[src/rtl/dsadc_bcd_counter_pkg.sv]
// dsadc_pkg: shared types and constants for the dual-slope ADC BCD time base.
//   DIGIT_W     - width of one BCD decade
//   BCD_MAX     - highest legal decade value
//   WRAP_SAT    - saturation value of the full-scale wrap counter
//   bcd_digit_t - one decade
//   wrap_cnt_t  - full-scale wrap counter
package dsadc_pkg;

    localparam int unsigned DIGIT_W = 4;
    localparam logic [DIGIT_W-1:0] BCD_MAX = 4'd9;

    typedef logic [DIGIT_W-1:0] bcd_digit_t;
    typedef logic [1:0]         wrap_cnt_t;

    localparam wrap_cnt_t WRAP_SAT = 2'd3;

endpackage

[src/rtl/dsadc_bcd_counter_digit.sv]
// dsadc_bcd_digit: one BCD decade of the time-base counter.
//   clk       - system clock, rising edge
//   rst_n     - synchronous active-low reset
//   clr       - synchronous clear (conversion restart)
//   inc       - increment request (carry in)
//   digit     - current decade value, 0..9
//   carry_out - combinational carry to the next decade (inc while at 9)
module dsadc_bcd_digit
    import dsadc_pkg::*;
(
    input  logic               clk,
    input  logic               rst_n,
    input  logic               clr,
    input  logic               inc,
    output logic [DIGIT_W-1:0] digit,
    output logic               carry_out
);

    // Illegal codes 10..15 behave as 9 so a corrupted decade recovers on
    // its next increment instead of counting through garbage.
    logic at_max;

    assign at_max    = (digit >= BCD_MAX);
    assign carry_out = inc && at_max;

    always_ff @(posedge clk) begin
        if (!rst_n) begin
            digit <= '0;
        end else if (clr) begin
            digit <= '0;
        end else if (inc) begin
            digit <= at_max ? '0 : digit + 4'd1;
        end
    end

endmodule

[src/rtl/dsadc_bcd_counter.sv]
// dsadc_bcd_counter: decade time base for the dual-slope ADC.
// Counts clock cycles for integrate and run-down, pulses enb_3 on the first
// full-scale wrap, and latches the run-down count when enb_0 falls.
//   clk          - system clock, rising edge
//   rst_n        - synchronous active-low global reset
//   rst_s        - synchronous clear of the conversion counter (from FSM)
//   enb_0        - count enable (from FSM)
//   enb_3        - one-cycle pulse at the first full-scale wrap
//   count_bcd    - live count, digit 0 in bits [3:0]
//   result_bcd   - latched conversion result
//   result_over  - over-range flag belonging to result_bcd
//   result_valid - one-cycle pulse when result_bcd/result_over update
module dsadc_bcd_counter
    import dsadc_pkg::*;
#(
    parameter int unsigned N_DIGITS = 3
) (
    input  logic                        clk,
    input  logic                        rst_n,
    input  logic                        rst_s,
    input  logic                        enb_0,
    output logic                        enb_3,
    output logic [DIGIT_W*N_DIGITS-1:0] count_bcd,
    output logic [DIGIT_W*N_DIGITS-1:0] result_bcd,
    output logic                        result_over,
    output logic                        result_valid
);

    logic [N_DIGITS:0] carry;
    logic              wrap;
    logic              fall;
    logic              enb_0_d;
    logic              ovf_flag;
    wrap_cnt_t         wrap_cnt;

    // Carries are combinational through every decade, so all digits move on
    // the same edge and the top carry is exactly the all-9s wrap event.
    assign carry[0] = enb_0;

    for (genvar g = 0; g < N_DIGITS; g++) begin : g_digit
        dsadc_bcd_digit u_digit (
            .clk       (clk),
            .rst_n     (rst_n),
            .clr       (rst_s),
            .inc       (carry[g]),
            .digit     (count_bcd[DIGIT_W*g +: DIGIT_W]),
            .carry_out (carry[g+1])
        );
    end

    assign wrap = carry[N_DIGITS];
    assign fall = enb_0_d && !enb_0;

    always_ff @(posedge clk) begin
        if (!rst_n) begin
            enb_0_d      <= 1'b0;
            result_bcd   <= '0;
            result_over  <= 1'b0;
            result_valid <= 1'b0;
            enb_3        <= 1'b0;
            wrap_cnt     <= '0;
            ovf_flag     <= 1'b0;
        end else begin
            enb_0_d      <= enb_0;
            result_valid <= fall;

            // The latch reads the pre-clear count and overflow state, so a
            // simultaneous rst_s still reports the finished conversion.
            if (fall) begin
                result_bcd  <= count_bcd;
                result_over <= ovf_flag || (wrap_cnt == '0);
            end

            if (rst_s) begin
                wrap_cnt <= '0;
                ovf_flag <= 1'b0;
                enb_3    <= 1'b0;
            end else begin
                enb_3 <= wrap && (wrap_cnt == '0);
                if (wrap) begin
                    if (wrap_cnt != WRAP_SAT) begin
                        wrap_cnt <= wrap_cnt + 2'd1;
                    end
                    if (wrap_cnt != '0) begin
                        ovf_flag <= 1'b1;
                    end
                end
            end
        end
    end

endmodule

[config.mk]
export PLATFORM = asap7
export DESIGN_NAME = dsadc_bcd_counter
export DESIGN_NICKNAME = d
export VERILOG_FILES = /design/src/rtl/dsadc_bcd_counter_pkg.sv /design/src/rtl/dsadc_bcd_counter_digit.sv /design/src/rtl/dsadc_bcd_counter.sv
export SDC_FILE = /design/constraint.sdc
export NUM_CORES = 1
export LEC_CHECK = 0
export BUFFER_PORTS_ARGS = -buffer_cell BUFx2_ASAP7_75t_R
export CAP_MARGIN = 20
export CORE_MARGIN = 1
export CORE_UTILIZATION = 35
export CORNER = WC
export DETAILED_ROUTE_END_ITERATION = 10
export PLACE_DENSITY_LB_ADDON = 0.12
export SETUP_SLACK_MARGIN = 40.0
export SYNTH_ARGS = -nofsm -noshare
export SYNTH_HDL_FRONTEND = slang
export SYNTH_SLANG_ARGS = --single-unit
[constraint.sdc]
# times in ps, capacitances in fF
create_clock -name clk -period 560 [get_ports clk]
set_input_delay 112 -clock clk [delete_from_list [all_inputs] [get_ports clk]]
set_output_delay 112 -clock clk [all_outputs]
set_load 1 [all_outputs]
==> results summary <==
The end-of-flow core utilization is 0.395. After the last flow step, the layout net total stands at 194. The final routed wirelength across all metal layers is 393 um. The die outline width is 10.1 um. The portion of the post-synthesis area used by sequential elements came out at 0.398. The number of design rule violations left after detail routing is 0. The post-layout worst setup margin came out at 159 ps. The buffer cell driving the clock tree root is BUFx2. The largest voltage drop on the vdd net came out at 0.789 mV. The library cells used most frequently in the layout, excluding fill and tap cells, are 35 x BUFx2, 31 x DFFHQNx1, 30 x INVx1. The floorplan step defined a die boundary enclosing 101 um^2. In this run the cell area of the synthesized design comes to 22.7 um^2.

The global route total overflow is 0. The count of warnings emitted by yosys is 1. The required time at the worst-slack endpoint is 448 ps.

The number of buffers added to fix hold violations after cts came out at 0. The post-synthesis instance total came out at 182. The layout has 326 filler cells. The kind of path behind the tightest hold check is reg2reg. The instance area after placement is 24.0 um^2. The share of cells above drive strength 1 came out at 0.426. The reg2reg setup slack came out at 191 ps. The initial cell density of the core is 0.363. The number of endpoints failing setup at the final stage came out at 0. The unique cell type count in the Yosys netlist came out at 28. The ratio of final minimum period to clock period is 0.716. The total number of H-tree levels is 2.

For the final database, setup skew stands at 6.86 ps. The most frequent standard cell in the layout excluding fill and tap cells is BUFx2. The worst relative slew slack came out at 0.490. The setup slack at placement is 173 ps. The standard cell core area came out at 62.6 um^2. The number of buffers added by the clock tree synthesis step came out at 5. The total count of max-transition violations in the final report was 0. For this run, global-route usage on M4 was measured as 0.0296. The via count of the first global-routing pass came out at 1374. Using the TritonRoute via totals, the vias-per-cell ratio works out to 5.95. The die boundary height is 10.1 um. Setup repair after global routing left no endpoint under its margin. The number of iterations in the first detailed-routing pass came out at 2. The origin of the worst min-delay path is ovf_flag. The number of diodes is 0. The overall global routing resource usage is 0.0503. After detailed routing, the average wire length per cell comes to 1.58 um. After global routing, the most crowded layer is M2.

The average instance in the mapped netlist occupies 0.125 um^2. During placement, the flow inserted port buffers numbering 30. The combined area of the multi-input logic cells is 9.68 um^2.

The final weighted congestion in routability-driven placement is 0.495. The growth of design area from synthesis to finish came out at 8.72%. The slew at the pin closest to its max-slew limit is 163 ps.

STA classifies the critical path endpoint as an output pin. Data arrives at the worst endpoint at 289 ps. The remaining antenna violation count after routing came out at 0.

The master of the slowest instance on the critical path is DFFHQNx1. The M3 usage came out at 0.0930. Across the whole layout, storage elements account for 9.04 um^2. The number of cells on the worst hold path came out at 1. The half-perimeter wire length after placement came out at 295 um. The synthesis-stage register bit count is 31.

The startpoint class of the critical path is a flop. The startpoint of the worst register-to-register path is g_digit[0].u_digit.digit[2]. The number of violations of the max-capacitance limit is 0.

The largest buffer count on any clock path came out at 2. The flow ran to the end, and the final reports show no timing, DRC or antenna violations. The worst register-to-register path ends at g_digit[2].u_digit.digit[1]. The final period demand of the worst path came out at 401 ps. The count of cells along the worst register-to-register path is 4. The cell area power density came out at 3770 mW/mm^2.

The M2 routing resource usage after global routing is 0.104. The TritonCTS clock tree is built. In this run the worst path has a maximum fanout of 8. The critical path goes through INVx1, BUFx2. The first global-routing pass estimated 632 um of wire. The number of DRC violations after detailed-routing iteration 0 came out at 22. The setup TNS after final layout is 0 ps. The worst stage delay on the critical path came out at 132 ps.

In this run, post-CTS repair resized a total of 0 instances. The boundary pin count came out at 31. The final cell area excluding filler cells came out at 24.7 um^2.

The hold-critical path endpoint is ovf_flag. The largest net degree at the start of global routing came out at 27. The initialized floorplan defines 29 standard-cell rows.

The static leakage power came out at 0.321 uW. The worst setup path is of the reg2out kind. Post-CTS timing repair inserted 0 buffers for setup.

For this design, the sink count on the clock tree is 31. The clock reaches the later pin of the worst-skew pair after 74 ps. The number of vias after detailed routing came out at 1476. The hold violation total from the final report is 0.

The clock-pin slew of the registers on the worst-case setup and hold paths came out at 45 ps. The post-synthesis net count is 186. The peak clock frequency supported by timing came out at 2490 MHz.
[routing by layer]
layer  share of wire  routed length, um  up-vias
M1                 -                  -      597
M2              0.42                164      789
M3              0.46                179       66
M4             0.089                 35       24
M5             0.036                 14        0
M6                 0                  0        0
M7                 0                  0        -
[area by class of cell]
cell class | count | area share
flip-flops and latches | 31 | 0.366
well taps | 58 | 0.0684
repair buffers | 30 | 0.0885
multi-input cells | 90 | 0.392
clock buffers | 7 | 0.0277
inverters | 32 | 0.0578
[sequential cells by signal, indices dropped and copies added (netlist names)]
register,cells
enb_3,1
enb_0_d,1
g_digit.u_digit.digit,12
wrap_cnt,2
result_bcd,12
ovf_flag,1
result_over,1
result_valid,1
[Yosys cell counts]
library cell   n  area [um^2]
INVx1         30         1.31
BUFx2         19         1.39
OR3x2          1        0.102
NOR2x2         1        0.146
NAND2x1       14         1.22
AND3x2         1        0.102
AND3x1         7        0.612
OA211x2       15         1.75
AND5x1         2        0.233
NOR2x1         4        0.350
NAND3x1        2        0.321
AO31x2         2        0.467
BUFx6f         4        0.583
AND2x2         7        0.612
BUFx3          3        0.262
AND5x2         1        0.292
OR4x1          2        0.204
AOI221x1       1        0.204
AO21x1         3        0.262
BUFx4f         3        0.350
AOI21x1        2        0.233
OR5x1          1        0.117
AOI211x1       1        0.175
INVx2          2        0.117
OA21x2        14         1.43
AND4x1         4        0.408
DFFHQNx1      31         9.04
OR3x1          5        0.437
[cell families after synthesis]
| family | after synthesis | synth area share |
|---|---|---|
| buffers and inverters | 61 | 0.176 |
| and+or+nand+nor | 52 | 0.227 |
| AOI/OAI and AO/OA | 38 | 0.199 |
| DFF | 31 | 0.398 |
[metrics by stage]
stage	hold slack [ps]	cells	power, uW
after floorplan	76.3	182	62.7
after global placement	78.8	241	63.1
after detailed placement	79.1	241	63.2
after CTS	78.9	248	93.9
after global routing	81.4	248	96.0
final	78.6	248	93.2
[worst max-delay path, delay by kind of cell, from the launching register on]
kind / cells / cell delay [ps]
buffers and inverters: 2 / 83
DFF: 1 / 132
[worst max-delay path by stage]
stage	from	endpoint	slack (ps)	depth (start not counted)
floorplan	enb_0	g_digit[1].u_digit.digit[3]	223	5
global placement	enb_0	g_digit[1].u_digit.digit[3]	177	5
detailed placement	enb_0	g_digit[1].u_digit.digit[3]	173	5
CTS	g_digit[1].u_digit.digit[0]	count_bcd[4]	156	2
global route	g_digit[1].u_digit.digit[0]	count_bcd[4]	141	2
finish	g_digit[1].u_digit.digit[0]	count_bcd[4]	159	2
[report_power, final]
part           switching [uW]  leakage (uW)  internal [uW]  total [uW]
clock network            16.7        0.0108           15.5        32.2
logic                    3.81         0.230           3.29        7.33
registers               0.632        0.0802           52.9        53.6
total                    21.2         0.321           71.7        93.2
(Power assumes the default switching activity.)
